==> config.mk <==
export PLATFORM = asap7
export DESIGN_NAME = fifo_rd_arbiter
export DESIGN_NICKNAME = d
export VERILOG_FILES = /design/src/rtl/fifo_rd_arbiter_pkg.sv /design/src/rtl/fifo_rd_arbiter_rr_pick.sv /design/src/rtl/fifo_rd_arbiter.sv
export SDC_FILE = /design/constraint.sdc
export NUM_CORES = 1
export LEC_CHECK = 0
export ABC_AREA = 1
export BUFFER_PORTS_ARGS = -buffer_cell BUFx2_ASAP7_75t_R
export CORE_MARGIN = 2
export CORE_UTILIZATION = 50
export CORNER = WC
export DETAILED_ROUTE_END_ITERATION = 12
export GPL_TIMING_DRIVEN = 0
export PLACE_DENSITY = 0.87
export SYNTH_ARGS = -nofsm -noshare
export SYNTH_HDL_FRONTEND = slang
export SYNTH_SLANG_ARGS = --single-unit
==> constraint.sdc <==
# times in ps, capacitances in fF
create_clock -name rclk -period 400 [get_ports rclk]
set_input_delay 20 -clock rclk [delete_from_list [all_inputs] [get_ports rclk]]
set_output_delay 20 -clock rclk [all_outputs]
set_load 2 [all_outputs]
==> src/rtl/fifo_rd_arbiter_pkg.sv <==
// Shared types and parameter defaults for the FIFO read-side arbiter.
package fifo_rd_arbiter_pkg;

  localparam int unsigned NumReqDefault    = 4;
  localparam int unsigned DataWidthDefault = 8;
  localparam int unsigned MaxBurstDefault  = 4;

  typedef enum logic {
    StIdle,
    StBurst
  } state_e;

endpackage

==> src/rtl/fifo_rd_arbiter_rr_pick.sv <==
// Round-robin priority picker: first requester above last_gnt, wrapping to index 0.
module rr_pick
  import fifo_rd_arbiter_pkg::*;
#(
  parameter int unsigned NUM_REQ = NumReqDefault,
  parameter int unsigned IDX_W   = $clog2(NumReqDefault)
) (
  input  logic [NUM_REQ-1:0] req,
  input  logic [IDX_W-1:0]   last_gnt,
  output logic [NUM_REQ-1:0] pick
);

  logic found;

  always_comb begin
    pick  = '0;
    found = 1'b0;
    // Upper segment first, then the wrapped-around lower segment.
    for (int j = 0; j < int'(NUM_REQ); j++) begin
      if (!found && req[j] && (j > int'(last_gnt))) begin
        pick[j] = 1'b1;
        found   = 1'b1;
      end
    end
    for (int j = 0; j < int'(NUM_REQ); j++) begin
      if (!found && req[j] && (j <= int'(last_gnt))) begin
        pick[j] = 1'b1;
        found   = 1'b1;
      end
    end
  end

endmodule

==> src/rtl/fifo_rd_arbiter.sv <==
// Burst-limited round-robin arbiter sharing one FIFO read port among NUM_REQ requesters.
module fifo_rd_arbiter
  import fifo_rd_arbiter_pkg::*;
#(
  parameter int unsigned NUM_REQ    = NumReqDefault,
  parameter int unsigned DATA_WIDTH = DataWidthDefault,
  parameter int unsigned MAX_BURST  = MaxBurstDefault
) (
  input  logic                  rclk,
  input  logic                  rrst,
  input  logic [NUM_REQ-1:0]    req,
  input  logic                  empty,
  input  logic [DATA_WIDTH-1:0] fifo_rdata,
  output logic                  r_en,
  output logic [NUM_REQ-1:0]    gnt,
  output logic [NUM_REQ-1:0]    rvalid,
  output logic [DATA_WIDTH-1:0] rdata,
  output logic                  busy
);

  localparam int unsigned IDX_W = $clog2(NUM_REQ);
  localparam int unsigned CNT_W = $clog2(MAX_BURST + 1);

  state_e             state_q, state_d;
  logic [NUM_REQ-1:0] gnt_q, gnt_d;
  logic [IDX_W-1:0]   last_q, last_d;
  logic [CNT_W-1:0]   cnt_q, cnt_d;
  logic [NUM_REQ-1:0] rvalid_q;
  logic [NUM_REQ-1:0] pick;
  logic               req_g;

  rr_pick #(
    .NUM_REQ (NUM_REQ),
    .IDX_W   (IDX_W)
  ) u_rr_pick (
    .req      (req),
    .last_gnt (last_q),
    .pick     (pick)
  );

  assign req_g = |(req & gnt_q);

  always_ff @(posedge rclk) begin
    if (rrst) begin
      state_q  <= StIdle;
      gnt_q    <= '0;
      last_q   <= IDX_W'(NUM_REQ - 1);
      cnt_q    <= '0;
      rvalid_q <= '0;
    end else begin
      state_q  <= state_d;
      gnt_q    <= gnt_d;
      last_q   <= last_d;
      cnt_q    <= cnt_d;
      // Strobe the owner of this cycle's read when its data arrives.
      rvalid_q <= r_en ? gnt_q : '0;
    end
  end

  always_comb begin
    state_d = state_q;
    gnt_d   = gnt_q;
    last_d  = last_q;
    cnt_d   = cnt_q;
    unique case (state_q)
      StIdle: begin
        if ((|req) && !empty) begin
          state_d = StBurst;
          gnt_d   = pick;
          cnt_d   = '0;
          for (int j = 0; j < int'(NUM_REQ); j++) begin
            if (pick[j]) last_d = IDX_W'(j);
          end
        end
      end
      StBurst: begin
        if (r_en) cnt_d = cnt_q + CNT_W'(1);
        if (!req_g || (r_en && (cnt_q == CNT_W'(MAX_BURST - 1)))) begin
          state_d = StIdle;
          gnt_d   = '0;
        end
      end
      default: state_d = StIdle;
    endcase
  end

  always_comb begin
    busy = (state_q == StBurst);
    r_en = busy && req_g && !empty && (cnt_q < CNT_W'(MAX_BURST));
  end

  assign gnt    = gnt_q;
  assign rvalid = rvalid_q;
  assign rdata  = fifo_rdata;

endmodule

* Word-level counts from Yosys, hierarchy flattened *
Cells that the tools add are included.

word-level totals
  register bits after elaboration = 14
  input port bits = 15
  output and inout port bits = 18
  logic and storage cells = 78

cells by class
  add/subtract/negate cells = 1
  order comparisons = 7
  equality and inequality tests = 4
  muxes and demuxes = 25
  bitwise gates (word level) = 3
  reduce and logical (&&, ||, !) cells = 33

operators with widths
  cell                 number
  $logic_and 1x1->1    17
  $mux 1               14
  $logic_not 1->1      8
  $mux 2               4
  $mux 4               2
  $pmux 4 s2           1
  $reduce_or 4->1      2
  $mux 3               2
  $pmux 3 s2           1
  $and 4x4->4          1
  $gt 2x2->1 const A   2
  $le 2x2->1 const A   2
  $ne 2x2->1 const B   2
  $reduce_and 2->1     2
  $reduce_bool 4->1    1
  $add 3x1->3 const B  1
  $eq 3x2->1 const B   1
  $lt 3x3->1 const B   1
  $reduce_and 3->1     1
  $gt 1x2->1 const A   1
  $le 1x2->1 const A   1
  $ne 2x1->1 const B   1
  $not 1->1            2
  $pmux 1 s2           1
  2 further kinds      2

* Logic depth before layout (Yosys ltp) *
Gate-level depths: netlist (run 1).

  depth after elaboration = 28
  gate-level depth with buffers = 8
  mapped depth without buffers = 8

* Modules after synthesis *
Synthesis (run 1) repeated with hierarchy kept, for this count alone.

unflattened totals
  cells, all modules = 124
  area, all modules = 14.332 µm²

by module, submodules not included
  module           instances  cells an instance  area an instance (µm²)  sequential area each (µm²)
  fifo_rd_arbiter  1          102                12.058                  4.082
  rr_pick          1          22                 2.274                   0.000

* Least setup slack after synthesis (run 1) *
Ideal clock, no wire load.

  kind = register to register
  start point = register gnt_q[0], in the netlist gnt[0]
  end point = register gnt_q[0], in the netlist gnt[0]
  library setup time = 30.0 ps
  arrival = 297.5 ps
  required time = 370.0 ps
  path slack = 72.5 ps
  stages on the path, launching flop included = 8
  buffers on the path = 0
  period minus slack after synthesis = 327.5 ps
  cell sequence = DFFHQNx1 INVx3 AOI22x1 AOI21x1 NAND2x1 OAI21x1 AND2x4 NOR2x2

on the way
  cells in the longest elaborated chain, start to end = 9
  elaborated cells on any way between the ends = 10
  those cells by class = 1 x eq/ne; 1 x bitwise; 8 x reduce/logical

RTL lines
  item                                   RTL line               RTL
  start, declared                        fifo_rd_arbiter.sv:25  logic [NUM_REQ-1:0] gnt_q, gnt_d;
  start signal, assigned                 fifo_rd_arbiter.sv:52  gnt_q <= gnt_d;
  $and 4x4->4 (*)                        fifo_rd_arbiter.sv:41  assign req_g = |(req & gnt_q);
  $reduce_or 4->1 (*)                    fifo_rd_arbiter.sv:41
  $logic_and 1x1->1 (3 in series)        fifo_rd_arbiter.sv:89  r_en = busy && req_g && !empty && (cnt_q < CNT_W'(MAX_BURST));
  $logic_and 1x1->1                      fifo_rd_arbiter.sv:78  if (!req_g || (r_en && (cnt_q == CNT_W'(MAX_BURST - 1)))) begin
  $logic_or 1x1->1 (*)                   fifo_rd_arbiter.sv:78
  $ne 2x1->1 (no source line) (*)        -
  $reduce_and 2->1 (no source line) (*)  -

Every way passes the cells marked *; elsewhere a longest branch is shown, timed or not.
A chain may end at the register's enable or synchronous reset.

* Worst setup path after layout (run 1) *
  start point = register gnt_q[0], in the netlist gnt[0]
  end point = output port r_en

on the way
  cells in the longest elaborated chain, start to end = 5

RTL lines
  item                             RTL line               RTL
  $and 4x4->4                      fifo_rd_arbiter.sv:41
  $reduce_or 4->1                  fifo_rd_arbiter.sv:41
  $logic_and 1x1->1 (3 in series)  fifo_rd_arbiter.sv:89
  end, declared                    fifo_rd_arbiter.sv:14  output logic r_en,

No other way between the ends.

==> results.md, run 1 <==
* Fin crit share at 0.9076
* Yosys reg bits at 14
* Clock transition at the registers of the reported paths at slightly above 40 ps
* Final slew viol count at 0
* Clock tree from TritonCTS: built
* Sequential share of power at 0.471
* Starting DRT DRC Count at 38
* Leakage dissipation at 184.9 nW
* DR pass1 iterations at 2
* Worst-skew pair later-pin latency at approximately 64 ps
* DP HPWL at between 200 and 250 um
* Worst R2R Start: cnt_q[0]
* FMAX at 2755 MHz
* CP startpoint kind: flop
* GRT busiest layer: M2
* Drt via density at between 5 and 6
* Largest family of logic cells by synthesized area: simple AND/OR/NAND/NOR gates
* Num CTS Buffers at 3
* Share of cells above drive strength 1 at 0.4222
* Area leader, netlist: DFFHQNx1
* Clock sink count at 14
* Net Switching at roughly 0.024 mW
* Post-DRT Antenna Nets at 0
* Top post-synthesis cells by area: DFFHQNx1 32%, NAND2x1 9.7%, AOI21x1 9.3%
* Top Ports at 33
* CTS max path bufs at 2
* Post-synth top area share at 0.3244
* Tot GR Track Use at 0.03968
* XOR/XNOR share of the synthesized area at 0
* Critical path endpoint: r_en
* H-Tree Level Count at 1
* Sequential Area at between 4 and 5 um2
* DRC Markers at 0
* Final hold viol count at 0
* Die area at just over 80 um2
* Worst path arrival time at around 340 ps
* Core ar. at between 20 and 25 um2
* M2 Use GR at 0.07648
* GR M3 Demand/Resource at 0.06966
* # resized after CTS at 0
* Number of global-route vias before repair at approximately 850
* Worst Clk Skew at around 4.5 ps
* R2R setup slack at 53 ps
* Fillers at 126
* Internal Power at 0.05248 mW
* Worst-margin pin slew at approximately 84 ps
* Cts hold-fix bufs at 1
* Root Driver: BUFx2
* CP startpoint: gnt[0]
* Post-CTS Setup Bufs at 0
* Sw Share at 0.3163
* Yosys cell types at 22
* Clock power frac at 0.266
* Adder-cell share of the synthesized area at 0
* Die width at between 9 and 10 um
* Post-Layout Inst Area at approximately 16 um2
* Avg WL per Cell at between 1 and 1.5 um
* Commonest cells after routing, fill and taps aside: 36 x BUFx2, 14 x NAND2x1, 14 x DFFHQNx1
* RSZ-0062 raised after global routing: false
* GR Util M4 at 0.02668
* Required time worst endpoint at roughly 380 ps
* Final #Nets at 151
* Placed cell areas at roughly 15 um2
* Slew margin rel. at 0.7372
* Avg Cell Area, Syn at 0.1176 um2
* Setup TNS at 0 ps
* ANT cells at 0
* Critical setup path kind: flop to primary output
* Min-delay src: rrst
* Commonest non-fill, non-tap cell in the layout: BUFx2
* First-pass GRT wire length at 399 um
* Fin crit period at ~360 ps
* Pin count of the biggest net entering global routing at 10
* Wirelength, routed at ~250 um
* Run status: completed
* Max-cap check violation count at 0
* Logic pwr share at 0.263
* Max VDD drop at around 2500 uV
* P&R area growth vs syn at 24.44%
* Worst hold-check path type: input pin to flop
* Worst hold path depth at 3
* R2R depth at 7
* Syn_nets at ~120
* Critical Path Fanout Max at 4
* Synth warnings at 1
* Via count at just under 900
* Simple-gate share of the synthesized area at 0.3291
* Post-synthesis cell count at between 100 and 150
* M3 routed WL at ~110 um
* Die height at 9.016 um
* IO Port Bufs at 23
* Initial Utilization at 0.5579
* Pwr Density at slightly below 5000 nW/um2
* Finish-stage setup viols at 0
* Post-synthesis sequential area ratio at 0.3244
* Reg2reg end: gnt[0]
* WL M2 at approximately 93 um
* Multi-input logic area at between 6 and 7 um2
* WL M4 at about 31 um
* GP Congestion at 0.5122
* Element type at the critical path end: primary output
* Compound-Gate Fraction of Synth Area at 0.2051
* Total grt overflow at 0
* Cell Rows at 17
* Cell Area, Synth at about 13 um2
-- metrics by stage --
stage	utilization	total power, mW	worst slack (ps)	hold slack, ps	cells
6_report	0.6942	0.07702	36.96	10.77	169
5_1_grt	0.6942	0.08007	16.92	8.760	169
3_3_place_gp	0.6761	0.05759	62.27	64.49	164
2_1_floorplan	-	0.05319	72.52	56.07	107
4_1_cts	0.6942	0.07766	34.44	9.376	169
3_5_place_dp	0.6761	0.05789	55.77	65.36	164
-- registers in the layout, summed over array words and instances, names as in the netlist --
register  count
cnt_q         3
gnt           4
last_q        2
busy          1
rvalid        4
-- worst min path at each step --
| stage | endpoint | slack, ps |
|---|---|---|
| global route | busy | 9 |
| floorplan | last_q[0] | 56 |
| CTS | gnt[2] | 9 |
| detailed placement | gnt[2] | 65 |
| global placement | cnt_q[2] | 64 |
| finish | busy | 11 |
-- power by group through the flow --
stage / registers (mW) / clock network (mW) / logic [mW]
global placement: 0.0376 / 0 / 0.0200
CTS: 0.0362 / 0.0210 / 0.0204
detailed placement: 0.0376 / 0 / 0.0203
floorplan: 0.0374 / 0 / 0.0158
global route: 0.0363 / 0.0224 / 0.0213
finish: 0.0362 / 0.0205 / 0.0203
-- Yosys cell counts (all sizes together) --
| library cell | number |
|---|---|
| INV | 20 |
| DFFHQN | 14 |
| OR2 | 1 |
| AND2 | 3 |
| OAI21 | 5 |
| AOI22 | 2 |
| OR3 | 3 |
| OA21 | 1 |
| AOI21 | 10 |
| AO21 | 5 |
| NAND2 | 18 |
| NAND3 | 1 |
| OR4 | 1 |
| AND3 | 2 |
| BUF | 9 |
| NOR2 | 12 |
-- area by class of cell --
type,count,share of cell area
plain buffers,9,0.04190
clock buffers,4,0.02142
inverters,20,0.07169
multi-input cells,64,0.4292
flip-flops and latches,14,0.2607
well taps,34,0.06331
repair buffers,24,0.1117
-- worst max-delay path, cell delays in order, from the launching register on --
cell and delay (ps):
DFFHQNx1 109, INVx3 21, AOI22x1 25, AOI21x1 28, NAND2x2 39, INVx3 20
BUFx2 36
-- cells by family after synthesis --
| kind of cell | after synthesis |
|---|---|
| AND/OR/NAND/NOR | 41 |
| flip-flops | 14 |
| AO/OA/AOI/OAI | 23 |
| buffers and inverters | 29 |
-- metal layers --
metal	up-vias	share of wire
M6	0	0
M1	380	-
M7	-	0
M2	438	0.37
M5	0	0.064
M3	53	0.43
M4	17	0.12
No activity file was read; power rests on OpenSTA's default activity.
==> run 2: changes to the inputs <==
--- a/config.mk
+++ b/config.mk
@@ -5,14 +5,14 @@
 export SDC_FILE = /design/constraint.sdc
 export NUM_CORES = 1
 export LEC_CHECK = 0
-export ABC_AREA = 1
+export ABC_AREA = 0
 export BUFFER_PORTS_ARGS = -buffer_cell BUFx2_ASAP7_75t_R
 export CORE_MARGIN = 2
 export CORE_UTILIZATION = 50
 export CORNER = WC
 export DETAILED_ROUTE_END_ITERATION = 12
 export GPL_TIMING_DRIVEN = 0
-export PLACE_DENSITY = 0.87
+export PLACE_DENSITY = 0.88
 export SYNTH_ARGS = -nofsm -noshare
 export SYNTH_HDL_FRONTEND = slang
 export SYNTH_SLANG_ARGS = --single-unit
==> results.md, run 2 <==
* # resized after CTS at 0 (unchanged)
* Post-Layout Inst Area at 15.21 um2 (was 15.66 um2)
* GP Congestion at 0.4853 (was 0.5122)
* RSZ-0062 raised after global routing: false (unchanged)
* Slowest-stage cell, CP: DFFHQNx1 (unchanged)
* Area leader, netlist: DFFHQNx1 (unchanged)
* Post-CTS Setup Bufs at 0 (unchanged)
* Run status: completed (unchanged)
* Async SR Flop Fraction at 0 (unchanged)
* CTS max path bufs at 2 (unchanged)
* Core ar. at 22.06 um2 (was 22.56 um2)
* Num CTS Buffers at 3 (unchanged)
* DR pass1 iterations at 2 (unchanged)
* Synth warnings at 1 (unchanged)
* Fin crit period at 346.7 ps (was 363.0 ps)
* Wirelength, routed at 253 um (was 249 um)
* Avg WL per Cell at 1.552 um (was 1.473 um)
* Non-filler instance count after layout at 163 (was 169)
* Worst setup margin at 53.30 ps (was 36.96 ps)
* Clock tree from TritonCTS: built (unchanged)
* Worst hold slack at 4.078 ps (was 10.77 ps)
* Required time worst endpoint at 380 ps (about the same)
* Post-synthesis sequential area ratio at 0.3386 (was 0.3244)
* Post-synth top area share at 0.3386 (was 0.3244)
* Final #Nets at 145 (was 151)
* Ys flop type: DFFHQNx1 (unchanged)
* Cell Area, Synth at 12.06 um2 (was 12.58 um2)
* Final hold viol count at 0 (unchanged)
* Worst Clk Skew at 5.803 ps (was 4.523 ps)
* First-pass GRT wire length at 412 um (was 399 um)
* Die height at 8.910 um (was 9.016 um)
* Commonest cells after routing, fill and taps aside: 36 x BUFx2, 14 x DFFHQNx1, 13 x INVx1 (was 36 x BUFx2, 14 x NAND2x1, 14 x DFFHQNx1)
* Syn_nets at 115 (was 122)
* IO Port Bufs at 23 (unchanged)
* Total grt overflow at 0 (unchanged)
* ANT cells at 0 (unchanged)
* Final slew viol count at 0 (unchanged)
* Avg Cell Area, Syn at 0.1206 um2 (was 0.1176 um2)
* Post-synthesis cell count at 100 (was 107)
* Most frequent cell after synthesis: DFFHQNx1
* DRC Markers at 0 (unchanged)
* Root Driver: BUFx2 (unchanged)
* Post-Place Setup Slack at 77.18 ps (was 55.77 ps)
* Worst-skew pair later-pin latency at 63 ps (was 64 ps)
* Finish-stage setup viols at 0 (unchanged)
* Worst path arrival time at 327 ps (was 343 ps)
* Pwr Density at 4778 nW/um2 (was 4919 nW/um2)
* Yosys cell types at 29 (was 22)
* DP HPWL at 216.2 um (was 221 um)
* Top post-synthesis cells by area: DFFHQNx1 34%, AOI21x1 6.8%, AO21x1 6.5% (was DFFHQNx1 32%, NAND2x1 9.7%, AOI21x1 9.3%)
* Starting DRT DRC Count at 14 (was 38)
* Die width at 8.910 um (was 9.016 um)
* Cell Rows at 17 (unchanged)
* Drt via density at 5.699 (was 5.254)
* FMAX at 2884 MHz (was 2755 MHz)
* Worst hold-check path type: input pin to flop (unchanged)
* Initial Utilization at 0.5466 (was 0.5579)
* Placed cell areas at 14.73 um2 (was 15.25 um2)
* Clock sink count at 14 (unchanged)
* Max VDD drop at 1983 uV (was 2453 uV)
* Share of cells above drive strength 1 at 0.4574 (was 0.4222)
* Sequential Area at 4.082 um2 (unchanged)
* Cts hold-fix bufs at 2 (was 1)
* Worst-margin pin slew at 93.29 ps (was 84.09 ps)
* Placed Cells at 157 (was 164)
* Critical Path Fanout Max at 9 (was 4)
* Leakage dissipation at 188.0 nW (was 184.9 nW)
* Yosys reg bits at 14 (unchanged)
* P&R area growth vs syn at 26.11% (was 24.44%)
* Critical setup path kind: flop to primary output (unchanged)
* Fillers at 134 (was 126)
* Fin crit share at 0.8667 (was 0.9076)
* CP startpoint kind: flop (unchanged)
* Clock transition at the registers of the reported paths at 42 ps (was 41 ps)
* Tot GR Track Use at 0.04072 (was 0.03968)
* Element type at the critical path end: primary output (unchanged)
* Delay of the slowest cell on the worst path at 111 ps (was 109 ps)
* Pin count of the biggest net entering global routing at 10 (unchanged)
* Via count at 929 (was 888)
* Max-cap check violation count at 0 (unchanged)
* Die area at 79.39 um2 (was 81.29 um2)
* Synth cell count leaders: 14 x DFFHQNx1, 13 x INVx1, 9 x AO21x1 (was 14 x DFFHQNx1, 14 x NAND2x1, 11 x INVx1)
* Multi-input logic area at 6.109 um2 (was 6.721 um2)
* Post-DRT Antenna Nets at 0 (unchanged)
* Commonest non-fill, non-tap cell in the layout: BUFx2 (unchanged)
* Number of global-route vias before repair at 887 (was 848)
* Top Ports at 33 (unchanged)
* H-Tree Level Count at 1 (unchanged)
* Crit path cell chain: OR3x1, AOI21x1, BUFx6f, BUFx2 (was INVx3, AOI22x1, AOI21x1, NAND2x2, INVx3, BUFx2)
* Slew margin rel. at 0.7085 (was 0.7372)
* Setup TNS at 0 ps (unchanged)
run 2: per-layer routing:
layer  wire (um)  up-vias  GRT usage
M7             0        -          0
M6             0        0          0
M5            21        0    0.02721
M4            33       19    0.02016
M3           108       64    0.07199
M2            89      459    0.08157
M1             -      387          -
run 2: metrics by stage:
step / total power, mW / util
2_1_floorplan: 0.04913 / -
6_report: 0.07266 / 0.6894
3_5_place_dp: 0.05358 / 0.6675
3_3_place_gp: 0.05335 / 0.6675
5_1_grt: 0.07502 / 0.6894
4_1_cts: 0.07294 / 0.6894
run 2: power by group:
part           total, mW  internal (mW)  switching (mW)
Combinational     0.0170        0.00831         0.00856
Sequential        0.0354         0.0340         0.00137
Clock             0.0202        0.00954          0.0107
run 2: cell type report:
cell class / instances / area share
Tap cell: 34 / 0.06520
Buffer: 11 / 0.06328
Multi-Input combinational cell: 57 / 0.4017
Timing Repair Buffer: 25 / 0.1198
Inverter: 18 / 0.05944
Clock buffer: 4 / 0.02205
Sequential cell: 14 / 0.2685
run 2: critical path, delay by kind of cell (launching register included):
family	cells	cell delay, ps
and+or+nand+nor	1	59
DFF	1	111
buffers and inverters	2	68
AOI/OAI and AO/OA	1	24
run 2: final timing paths:
path	from	cells past startpoint	slack [ps]	end
max	busy	4	53	r_en
min reg2reg	gnt[3]	2	104	rvalid[3]
min	empty	3	4	cnt_q[2]
max reg2reg	cnt_q[0]	5	74	gnt[0]
run 2: logic make-up (layout without fill, tap and decap cells):
kind of cell	after synthesis	in the layout	synth area share
DFF	14	14	0.3386
and+or+nand+nor	30	30	0.2455
buffers and inverters	29	58	0.1548
AOI/OAI and AO/OA	27	27	0.2612
